`src/rtl/dsm_bitstream_decimator.sv`:
```
// rtl/dsm_bitstream_decimator.sv - sinc^2 CIC decimator reconstructing a DSM control word from its bitstream
// Optional over-range flag output enabled by DSM_DEC_OVERRANGE_EN.
module dsm_bitstream_decimator #(
  parameter int WIDTH = 16,
  parameter int LOG2R = 8
) (
  input  logic             clk,
  input  logic             rst_n,
  input  logic             en,
  input  logic             bit_in,
  output logic [WIDTH-1:0] data_out,
  output logic             data_valid,
  output logic             settled
`ifdef DSM_DEC_OVERRANGE_EN
  ,
  output logic             sat_flag
`endif
);

  localparam int ACC   = 2*LOG2R + 1;
  localparam int SHIFT = 2*LOG2R - WIDTH;
  localparam logic [ACC-1:0] R_SQ = {1'b1, {(2*LOG2R){1'b0}}};

  logic [ACC-1:0]   i1_q, i1_d, i2_q, i2_d;
  logic [ACC-1:0]   i2h_q, i2h_d, c1h_q, c1h_d;
  logic [LOG2R-1:0] phase_q, phase_d;
  logic [1:0]       warm_q, warm_d;
  logic [WIDTH-1:0] data_q, data_d;
  logic             valid_q, valid_d;
  logic             settled_q, settled_d;

  logic [ACC-1:0]   i1_sum, i2_sum, c1, raw;
  logic             tick, sat;
  logic [WIDTH-1:0] out_word;

`ifdef DSM_DEC_OVERRANGE_EN
  logic sat_q, sat_d, sat_seen_q, sat_seen_d;
`endif

  // Wrap-around in the integrators is harmless: the comb differences stay exact modulo 2^ACC.
  always_comb begin
    i1_sum   = i1_q + {{(ACC-1){1'b0}}, bit_in};
    i2_sum   = i2_q + i1_sum;
    c1       = i2_sum - i2h_q;
    raw      = c1 - c1h_q;
    tick     = en && (&phase_q);
    sat      = (raw == R_SQ);
    out_word = sat ? {WIDTH{1'b1}} : raw[SHIFT +: WIDTH];
  end

  always_comb begin
    i1_d      = i1_q;
    i2_d      = i2_q;
    i2h_d     = i2h_q;
    c1h_d     = c1h_q;
    phase_d   = phase_q;
    warm_d    = warm_q;
    data_d    = data_q;
    valid_d   = 1'b0;
    settled_d = settled_q;
`ifdef DSM_DEC_OVERRANGE_EN
    sat_d      = sat_q;
    sat_seen_d = sat_seen_q;
`endif
    if (en) begin
      i1_d    = i1_sum;
      i2_d    = i2_sum;
      phase_d = phase_q + 1'b1;
    end
    if (tick) begin
      i2h_d = i2_sum;
      c1h_d = c1;
      if (warm_q != 2'd3) begin
        warm_d = warm_q + 2'd1;
      end
      // The first two ticks only prime the comb history.
      if (warm_q[1]) begin
        data_d    = out_word;
        valid_d   = 1'b1;
        settled_d = 1'b1;
`ifdef DSM_DEC_OVERRANGE_EN
        sat_d = sat;
        if (sat) begin
          sat_seen_d = 1'b1;
        end
`endif
      end
    end
  end

  always_ff @(posedge clk or negedge rst_n) begin
    if (!rst_n) begin
      i1_q      <= '0;
      i2_q      <= '0;
      i2h_q     <= '0;
      c1h_q     <= '0;
      phase_q   <= '0;
      warm_q    <= '0;
      data_q    <= '0;
      valid_q   <= 1'b0;
      settled_q <= 1'b0;
    end else begin
      i1_q      <= i1_d;
      i2_q      <= i2_d;
      i2h_q     <= i2h_d;
      c1h_q     <= c1h_d;
      phase_q   <= phase_d;
      warm_q    <= warm_d;
      data_q    <= data_d;
      valid_q   <= valid_d;
      settled_q <= settled_d;
    end
  end

`ifdef DSM_DEC_OVERRANGE_EN
  always_ff @(posedge clk or negedge rst_n) begin
    if (!rst_n) begin
      sat_q      <= 1'b0;
      sat_seen_q <= 1'b0;
    end else begin
      sat_q      <= sat_d;
      sat_seen_q <= sat_seen_d;
    end
  end

  assign sat_flag = settled_q ? sat_q : sat_seen_q;
`endif

  assign data_out   = data_q;
  assign data_valid = valid_q;
  assign settled    = settled_q;

endmodule
```
`config.mk`:
```
export PLATFORM = ihp-sg13g2
export DESIGN_NAME = dsm_bitstream_decimator
export DESIGN_NICKNAME = d
export VERILOG_FILES = /design/src/rtl/dsm_bitstream_decimator.sv
export SDC_FILE = /design/constraint.sdc
export NUM_CORES = 1
export LEC_CHECK = 0
export ABC_AREA = 1
export BUFFER_PORTS_ARGS = -buffer_cell sg13g2_buf_2
export CORE_ASPECT_RATIO = 1.25
export CORE_MARGIN = 25
export CORE_UTILIZATION = 55
export DETAILED_ROUTE_END_ITERATION = 16
export HOLD_SLACK_MARGIN = 0.15
export PLACE_DENSITY = 0.73
export SYNTH_ARGS = -nofsm -noshare
export SYNTH_HDL_FRONTEND = slang
export SYNTH_SLANG_ARGS = --single-unit
```
`constraint.sdc`:
```
create_clock -name clk -period 9.6 [get_ports clk]
set_input_delay 0.96 -clock clk [delete_from_list [all_inputs] [get_ports clk]]
set_output_delay 0.96 -clock clk [all_outputs]
set_load 0.005 [all_outputs]
```
==> results of run 1 <==
## per-stage QoR
step	instance area (µm²)	util, %
4_1_cts	12300	62.4
3_3_place_gp	11500	58.6
3_5_place_dp	11500	58.6
2_1_floorplan	11200	-
5_1_grt	12300	62.4
6_report	12300	62.4
## sequential cells by signal, indices dropped and copies added, names as in the netlist
| name | flops |
|---|---|
| warm_q | 2 |
| c1h_q | 17 |
| i2h_q | 17 |
| i1_q | 17 |
| phase_q | 8 |
| data_out | 16 |
| settled | 1 |
| data_valid | 1 |
| i2_q | 17 |
## worst register-to-register path, delay by kind of cell, from the launching register on
family,cells,stage delay [ps]
AO/OA/AOI/OAI,1,100
flip-flops,1,230
AND/OR/NAND/NOR,19,1850
buffers and inverters,3,380
XOR/XNOR,6,1070
## worst paths after layout
kind / start / end / slack [ps] / cells past startpoint
hold reg to reg: settled / settled / 280 / 1
hold / removal: settled / settled / 280 / 1
max in group asynchronous: rst_n / c1h_q[14] / 7480 / 6
setup reg to reg: i1_q[0] / data_out[2] / 5840 / 29
setup / recovery: bit_in / data_out[2] / 5350 / 30
min in group asynchronous: rst_n / i1_q[0] / 880 / 1
## final cells by class
cell class / instances / area [µm²]
multi-input cells: 632 / 5760
fillers: 1034 / 7390
repair buffers: 60 / 474
flip-flops and latches: 96 / 4700
clock buffers: 17 / 749
inverters: 101 / 561
## layout by cell type, fill, tap and decap left out, types with 2 or more instances in the layout
| cell type | count |
|---|---|
| and2_1 | 8 |
| nand4_1 | 3 |
| inv_2 | 6 |
| nand3_1 | 63 |
| nor2b_2 | 4 |
| nor2b_1 | 7 |
| nand2_2 | 33 |
| nor2_2 | 13 |
| xor2_1 | 27 |
| nor3_1 | 4 |
| nand2b_1 | 13 |
| a21oi_2 | 10 |
| inv_1 | 95 |
| nand2_1 | 176 |
| buf_2 | 21 |
| nand2b_2 | 2 |
| a21oi_1 | 74 |
| nor2_1 | 124 |
| nand3b_1 | 6 |
| o21ai_1 | 22 |
| xnor2_1 | 39 |
| buf_1 | 39 |
| buf_16 | 16 |
| dfrbpq_1 | 96 |
## cells by family (layout without fill, tap and decap cells)
kind of cell	Yosys count	count (layout)	share of synthesized area, %
DFF	96	96	42.1
and+or+nand+nor	458	458	33.6
muxes	1	1	0.162
xor gates and xnor gates	66	66	8.57
buffers and inverters	120	178	6.39
AOI/OAI and AO/OA	107	107	9.20
## metal layers
layer   track usage [%]  routed length, µm  vias to the layer above
Metal1                -                  -                     2853
Metal4            0.106                304                        0
Metal5                0                  0                        -
Metal3             9.58               6920                       57
Metal2             15.7               9340                     2269
==> metrics.txt, run 1 <==
YS warnings 1; vias in the first global route 5,173; Die Footprint 37,200 µm²; row count 41; Mapped Avg Cell Area 13.2 µm²; Die Height around 210 µm; largest fanout on the critical path 8; area of the core between 15,000 and 20,000 µm²; number of placed cells counting well taps between 800 and 900; wire length of the first global-routing pass 28.5 mm; setup slack after layout ~5300 ps; Worst-path clk slew 30 ps; filler-free cell count of the finished design 906; setup slack at placement 5100 ps; headroom to the max-slew limit 83.7%; Worst EP arrival 4430 ps; average wire per standard cell 18.3 µm; synth cell count leaders nand2_1, nor2_1, dfrbpq_1; clock latency on the worst-skew pair 300 ps; stage delay of the slowest cell on the critical path 230 ps; unrepaired setup endpoints after global routing no; max cap viols 0; antenna violations before repair 0; count of instances resized after the clock tree is built 0; total number of vias 5,179; cell family with most CP delay simple AND/OR/NAND/NOR gates; number of port buffers 21; # nets final 912; total routed wirelength approximately 17 mm; fraction of final layout cells with drive strength greater than 1 11.8%; worst min-delay path category reg2reg; clock tree sinks 96; count of H-tree levels built during CTS 4; peak clock frequency supported by timing ~240 MHz; final cycle utilization of the critical path 44.3%; grt total ovfl 0; CTS root buf buf_8; critical path type in2reg; Detailed Place HPWL 13.0 mm; Iter 0 DRT Violations ~220; Buffers & Inverters on Critical Path 4; number of diodes 0; number of detailed-routing iterations run before antenna repair 4; routability congestion estimate 0.504; run status finished, violations left; leading post-synthesis cells by cell area dfrbpq_1, nand2_1, nor2_1, a21oi_1, nand3_1; cell seen most often among critical-path stages nand2_2; number of max-fanout violations in the final report 1; number of instances in the synthesized netlist 848; Unique masters post-synth 27; violated checks fanout limit; slew at the pin with the worst max-slew slack 409 ps; number of vias per cell 5.72; kind of end point of the critical path flop; global-route usage over all layers 6.20%; leading area contributor after synthesis dfrbpq_1; accumulated negative setup slack 0 ps; maximum clock insertion buffer count 2; hold_buf cts 0; Most used DFF post-synth dfrbpq_1; hold violation count in the final report 0; inserted tap cell count 0; crit path max-delay cell type xnor2_1; post-route clock skew 15.2 ps; Layout Area Growth over Synthesis 9.56%; CTS tree done; Die W roughly 180 µm; time the worst path needs with I/O delays and setup 4250 ps; top cell type's share of synthesized area 42.1%; antenna-violating nets left 0; flip-flop and latch count after synthesis 96; Setup Viol. Count Final 0; effective utilization at floorplan 56.9%; post-synth design cell area between 10,000 and 15,000 µm²; worst hold-check slack 277 ps; pin count of the biggest net entering global routing 17; number of setup buffers added after CTS 0; most numerous cell in the Yosys netlist nand2_1; kind of launch point of the worst setup path input port; total count of max-transition violations in the final report 0; IO Pins 22; register area share after synthesis between 40% and 50%; final routed DRC violation total 0; Net Count, Synth 852; data required time at the worst endpoint 9770 ps; CTS buffer count 17
Power of run 1 is not shown: default switching activity piles up to over one toggle a cycle in this logic, so the estimate is an artifact.
==> run 2, diff against run 1 <==
--- a/config.mk
+++ b/config.mk
@@ -12,7 +12,7 @@
 export CORE_UTILIZATION = 55
 export DETAILED_ROUTE_END_ITERATION = 16
 export HOLD_SLACK_MARGIN = 0.15
-export PLACE_DENSITY = 0.73
+export PLACE_DENSITY = 0.76
 export SYNTH_ARGS = -nofsm -noshare
 export SYNTH_HDL_FRONTEND = slang
 export SYNTH_SLANG_ARGS = --single-unit
==> constraint.sdc (replaced) <==
create_clock -name clk -period 3.9 [get_ports clk]
set_input_delay 0.39 -clock clk [delete_from_list [all_inputs] [get_ports clk]]
set_output_delay 0.39 -clock clk [all_outputs]
set_load 0.005 [all_outputs]
==> metrics.txt, run 2 (same netlist as run 1, synthesis figures left out) <==
number of port buffers 21 (unchanged); vias in the first global route 5,179 (+0.12%); layer with the highest usage Metal2; maximum clock insertion buffer count 2 (unchanged); CTS buffer count 17 (unchanged); CTS tree done; area of the core 19,600 µm² (unchanged); inserted tap cell count 0 (unchanged); Detailed Place HPWL 13.1 mm (+0.83%); cell seen most often among critical-path stages nand2_1; Die Footprint 37,200 µm² (unchanged); Post-Place Cell Area 11,500 µm² (+0.14%); number of placed cells counting well taps 891 (+0.22%); antenna violations before repair 0 (unchanged); grt total ovfl 0 (unchanged); min-delay src phase_q[2]; filler-free cell count of the finished design 909 (+0.33%); largest fanout on the critical path 7 (-1); total routed wirelength 16.9 mm (+1.8%); run status finished, violations left; commonest cells after routing, fill and taps aside nand2_1, nor2_1, dfrbpq_1; violated checks fanout limit; routability congestion estimate 0.507 (+0.63%); Setup Viol. Count Final 0 (unchanged); Metal2 track utilization from global routing 15.9% (+0.22 points); total number of vias 5,161 (-0.35%); number of vias per cell 5.68 (-0.68%); Die W 178 µm (unchanged); critical path type reg2reg; setup slack after layout 423 ps (-4920 ps); worst min-delay path category reg2reg; count of H-tree levels built during CTS 4 (unchanged); kind of end point of the critical path flop; hold_buf cts 0 (unchanged); number of diodes 0 (unchanged); Worst EP arrival 3640 ps (-790 ps); slew at the pin with the worst max-slew slack 370 ps (-39.5 ps); routing usage on Metal4 0.0118% (-0.094 points); startpoint of the most critical register-to-register path i1_q[0]; fraction of final layout cells with drive strength greater than 1 12.2% (+0.40 points); Layout Area Growth over Synthesis 9.83%; setup slack at placement 171 ps (-4930 ps); CTS root buf buf_8; Iter 0 DRT Violations 204 (-6.0%); row count 41 (unchanged); number of detailed-routing iterations run before antenna repair 4 (unchanged); pin count of the biggest net entering global routing 17 (unchanged); wire length of the first global-routing pass 28.8 mm (+1.2%); Metal3 usage 9.95% (+0.37 points); Worst-path clk slew 30 ps (about the same); # nets final 915 (+0.33%); crit path max-delay cell type dfrbpq_1; IO Pins 22 (unchanged); global-route usage over all layers 6.33% (+0.13 points); average wire per standard cell 18.6 µm (+1.5%); time the worst path needs with I/O delays and setup roughly 3500 ps; post-route clock skew 11.4 ps (-3.90 ps); kind of launch point of the worst setup path flop; total count of max-transition violations in the final report 0 (unchanged); leading cell type in the layout, fill and taps excluded nand2_1; critical path launch point i1_q[0]; final routed DRC violation total 0 (unchanged); clock tree sinks 96 (unchanged); hold violation count in the final report 0 (unchanged); number of max-fanout violations in the final report 1 (unchanged); final cycle utilization of the critical path around nine tenths; effective utilization at floorplan 56.9% (unchanged); headroom to the max-slew limit 85.3% (+1.6 points); stage delay of the slowest cell on the critical path 230 ps (about the same); Die Height 209 µm (unchanged); data required time at the worst endpoint 4070 ps (-5700 ps); peak clock frequency supported by timing 288 MHz; clock latency on the worst-skew pair 300 ps (about the same); antenna-violating nets left 0 (unchanged); post-layout instance area 12,300 µm² (+0.25%); max cap viols 0 (unchanged)
-- run 2: worst paths after layout --
| path | endpoint | slack [ps] | cells past startpoint |
|---|---|---|---|
| max | data_out[15] | 420 | 30 |
| min | phase_q[2] | 280 | 2 |
| max reg2reg | data_out[15] | 420 | 30 |
| min reg2reg | phase_q[2] | 280 | 2 |
| max in group asynchronous | c1h_q[11] | 2530 | 5 |
| min in group asynchronous | i2_q[0] | 340 | 1 |
-- run 2: metal layers --
layer | share of wire, % | wire length, µm | vias up
Metal4 | 1.8 | 305 | 0
Metal5 | 0 | 0 | -
Metal1 | - | - | 2852
Metal2 | 57 | 9560 | 2253
Metal3 | 41 | 7000 | 56
-- run 2: final cells by class --
cell class,instances,area [µm²]
Sequential cell,96,4700
Multi-Input combinational cell,632,5770
Clock buffer,17,749
Timing Repair Buffer,63,501
Inverter,101,561
Fill cell,1057,7360
-- run 2: what timing repair did --
item,CTS,global route
gates resized for setup,0,3
setup endpoints to repair,0,13
endpoints found under the hold margin,0,0
setup buffers,0,1
-- run 2: stage by stage --
step                      hold slack [ps]  setup TNS (ps)  util, %
final                                 283               0     62.5
after global routing                  294           -2.88     62.5
after CTS                             282               0     62.5
after detailed placement              274               0     58.6
after global placement                274               0     58.6
after floorplan                       262               0        -
-- run 2: critical path, delay by kind of cell, from the launching register on --
kind | cells | cell delay, ps
buf+inv | 2 | 180
compound gates | 1 | 80
xor+xnor | 3 | 520
flops | 1 | 230
simple gates | 24 | 2320
Power of run 2 is left out for the same reason.
==> run 3, diff against run 2 <==
--- a/config.mk
+++ b/config.mk
@@ -5,14 +5,14 @@
 export SDC_FILE = /design/constraint.sdc
 export NUM_CORES = 1
 export LEC_CHECK = 0
-export ABC_AREA = 1
 export BUFFER_PORTS_ARGS = -buffer_cell sg13g2_buf_2
+export CAP_MARGIN = 15
 export CORE_ASPECT_RATIO = 1.25
 export CORE_MARGIN = 25
 export CORE_UTILIZATION = 55
 export DETAILED_ROUTE_END_ITERATION = 16
 export HOLD_SLACK_MARGIN = 0.15
-export PLACE_DENSITY = 0.76
+export PLACE_DENSITY = 0.75
 export SYNTH_ARGS = -nofsm -noshare
 export SYNTH_HDL_FRONTEND = slang
 export SYNTH_SLANG_ARGS = --single-unit
==> metrics.txt, run 3 <==
antenna violations before repair 0 (unchanged); min-delay src settled; top cell type's share of synthesized area 33.3% (-8.7 points); Die Footprint 44,300 µm² (+19%); total number of vias 7,293 (+41%); synth cell count leaders nand2_1, dfrbpq_1, xnor2_1; crit path max-delay cell type xor2_1; number of diodes 0 (unchanged); register area share after synthesis 33.3% (-8.7 points); leading area contributor after synthesis dfrbpq_1; multi-input gate area in the final layout 8070 µm² (+40%); post-route clock skew 14.2 ps (+2.85 ps); leading cell type in the layout, fill and taps excluded buf_1; Flop pwr share 27.7%; most numerous cell in the Yosys netlist nand2_1; count of H-tree levels built during CTS 4 (unchanged); clock tree sinks 96 (unchanged); Die Height 229 µm (+9.4%); headroom to the max-slew limit 88.9% (+3.6 points); post-synth design cell area 14,100 µm² (+26%); final cycle utilization of the critical path 104% (+14 points); grt total ovfl 0 (unchanged); inserted tap cell count 0 (unchanged); number of vias per cell 6.17 (+8.7%); leakage power figure 686 nW; Iter 0 DRT Violations 484 (+140%); row count 47 (+15%); time the worst path needs with I/O delays and setup 4040 ps (+564 ps); # nets final 1,188 (+30%); hold_buf cts 0 (unchanged); vias in the first global route 6,634 (+28%); part of the power in combinational logic 56.9%; hold violation count in the final report 0 (unchanged); Layout Area Growth over Synthesis 12.6%; setup slack of the worst register-to-register path -140 ps (-560 ps); Clock Power Share 15.4%; maximum clock insertion buffer count 2 (unchanged); leading post-synthesis cells by cell area dfrbpq_1, xnor2_1, o21ai_1, nand2_1, nor2_1; largest fanout on the critical path 8 (+1); peak clock frequency supported by timing 247 MHz (-14%); Die W 193 µm (+8.9%); cell seen most often among critical-path stages buf_1; number of max-fanout violations in the final report 1 (unchanged); final cell utilization of the core 62.8% (+0.25 points); unrepaired setup endpoints after global routing yes; number of stages on the worst setup path 46 (+53%); Worst-path clk slew 30 ps (about the same); IO Pins 22 (unchanged); footprint of the flip-flops and latches 4720 µm² (+0.27%); routability congestion estimate 0.496 (-2.3%); cell family with most CP delay buffers and inverters; area of the core 25,300 µm² (+29%); critical path type reg2reg; Buffers & Inverters on Critical Path 43 (+41); flip-flop and latch count after synthesis 96 (unchanged); Int Power roughly 0.0037 W; Net Count, Synth 991 (+16%); average wire per standard cell 20.8 µm (+12%); Most used DFF post-synth dfrbpq_1; number of instances in the synthesized netlist 987 (+16%); antenna-violating nets left 0 (unchanged); total routed wirelength 24.5 mm (+45%); number of port buffers 21 (unchanged); critical path launch point i1_q[1]; Unique masters post-synth 42 (+56%); kind of end point of the critical path flop; stage delay of the slowest cell on the critical path 240 ps (about the same); switching power as a share of total power 37.0%; CTS tree done; number of detailed-routing iterations run before antenna repair 5 (+1); cell depth of the worst flop-to-flop path 46 (+53%); kind of launch point of the worst setup path flop; maximum vdd ir drop 0.0111 V; global-route usage over all layers 6.88% (+0.56 points); YS warnings 1 (unchanged); pin count of the biggest net entering global routing 17 (unchanged); run status finished, violations left; data required time at the worst endpoint 4040 ps (-30 ps); net switching power of the design 0.00218 W; accumulated negative setup slack -141 ps (-141 ps); startpoint of the most critical register-to-register path i1_q[1]; effective utilization at floorplan 55.7% (-1.2 points); Mapped Avg Cell Area 14.3 µm² (+8.5%); max cap viols 0 (unchanged); final routed DRC violation total 0 (unchanged); wire length of the first global-routing pass 37.2 mm (+29%); fraction of final layout cells with drive strength greater than 1 10.6% (-1.6 points); Detailed Place HPWL 17.3 mm (+32%); commonest cells after routing, fill and taps aside buf_1, nand2_1, xnor2_1; slew at the pin with the worst max-slew slack 279 ps (-90.6 ps); endpoint with the worst hold slack settled; CTS buffer count 17 (unchanged); clock latency on the worst-skew pair 300 ps (about the same); Fillers 1,325 (+25%); Setup Viol. Count Final 1 (+1); end of the worst register-to-register path i2h_q[1]; worst min-delay path category reg2reg; setup slack after layout -141 ps (-564 ps); violated checks fanout limit, setup timing; setup slack at placement -117 ps (-288 ps); total count of max-transition violations in the final report 0 (unchanged); CTS root buf buf_8; Worst EP arrival 4190 ps (+550 ps); cell depth of the worst min-delay path 1 (-1); power per unit of standard cell area 371 nW/µm²
## run 3: changes by cell type in the layout (fill, tap and decap cells not counted), moves of 20 or more
cell / previous run / this run
inv_1: 95 / 40
xnor2_1: 39 / 93
a22oi_1: 0 / 21
nand2_1: 176 / 101
a21oi_1: 74 / 47
and2_1: 8 / 28
buf_1: 39 / 211
nand4_1: 3 / 30
nand3_1: 63 / 40
nand2_2: 33 / 6
buf_2: 24 / 44
nor2_1: 123 / 66
o21ai_1: 22 / 89
## run 3: worst max path at each step
| stage | endpoint | slack (ps) |
|---|---|---|
| floorplan | data_out[1] | 310 |
| global placement | data_out[1] | -10 |
| detailed placement | data_out[4] | -120 |
| CTS | data_out[5] | 30 |
| global route | i2h_q[1] | -280 |
| finish | i2h_q[1] | -140 |
## run 3: power groups by stage
| stage | Clock (W) | Sequential [W] | Combinational [W] |
|---|---|---|---|
| after floorplan | 0 | 0.00157 | 0.00243 |
| after global placement | 0 | 0.00163 | 0.00277 |
| after detailed placement | 0 | 0.00163 | 0.00282 |
| after CTS | 0.000921 | 0.00162 | 0.00284 |
| after global routing | 0.000954 | 0.00165 | 0.00368 |
| final | 0.000905 | 0.00163 | 0.00335 |
## run 3: logic make-up (layout without fill, tap and decap cells)
family | after synthesis | after routing | synth area share (%)
AOI/OAI and AO/OA | 199 | 199 | 14.4
xor gates and xnor gates | 122 | 122 | 12.5
buffers and inverters | 128 | 323 | 9.90
DFF | 96 | 96 | 33.3
muxes | 16 | 16 | 2.07
and+or+nand+nor | 426 | 426 | 27.8
## run 3: per-layer routing
metal	share of wire [%]	global-route usage, %	routed length, µm	vias up
Metal5	0.061	0	15	-
Metal4	6.2	0.0812	1530	10
Metal3	41	10.5	10100	228
Metal2	53	17.8	12900	3216
Metal1	-	-	-	3839
## run 3: what timing repair did
action,4_1_cts,5_1_grt
setup buffers,0,91
gates resized for setup,0,45
endpoints found under the setup margin,0,16
## run 3: area by class of cell
type | instances | share of cell area (%)
clock buffer | 17 | 4.71
inverter | 41 | 1.41
multi-input combinational | 763 | 50.8
sequential | 96 | 29.7
timing repair buffer | 265 | 13.5
## run 3: through the flow
step	hold slack (ps)	area [µm²]	std cells	power, W
final	279	15900	1182	0.00589
after global routing	279	15900	1182	0.00628
after CTS	283	15000	1092	0.00538
after detailed placement	275	14300	1075	0.00446
after global placement	270	14300	1075	0.00440
after floorplan	260	14100	987	0.00401
No activity file was read; power rests on OpenSTA's default activity.
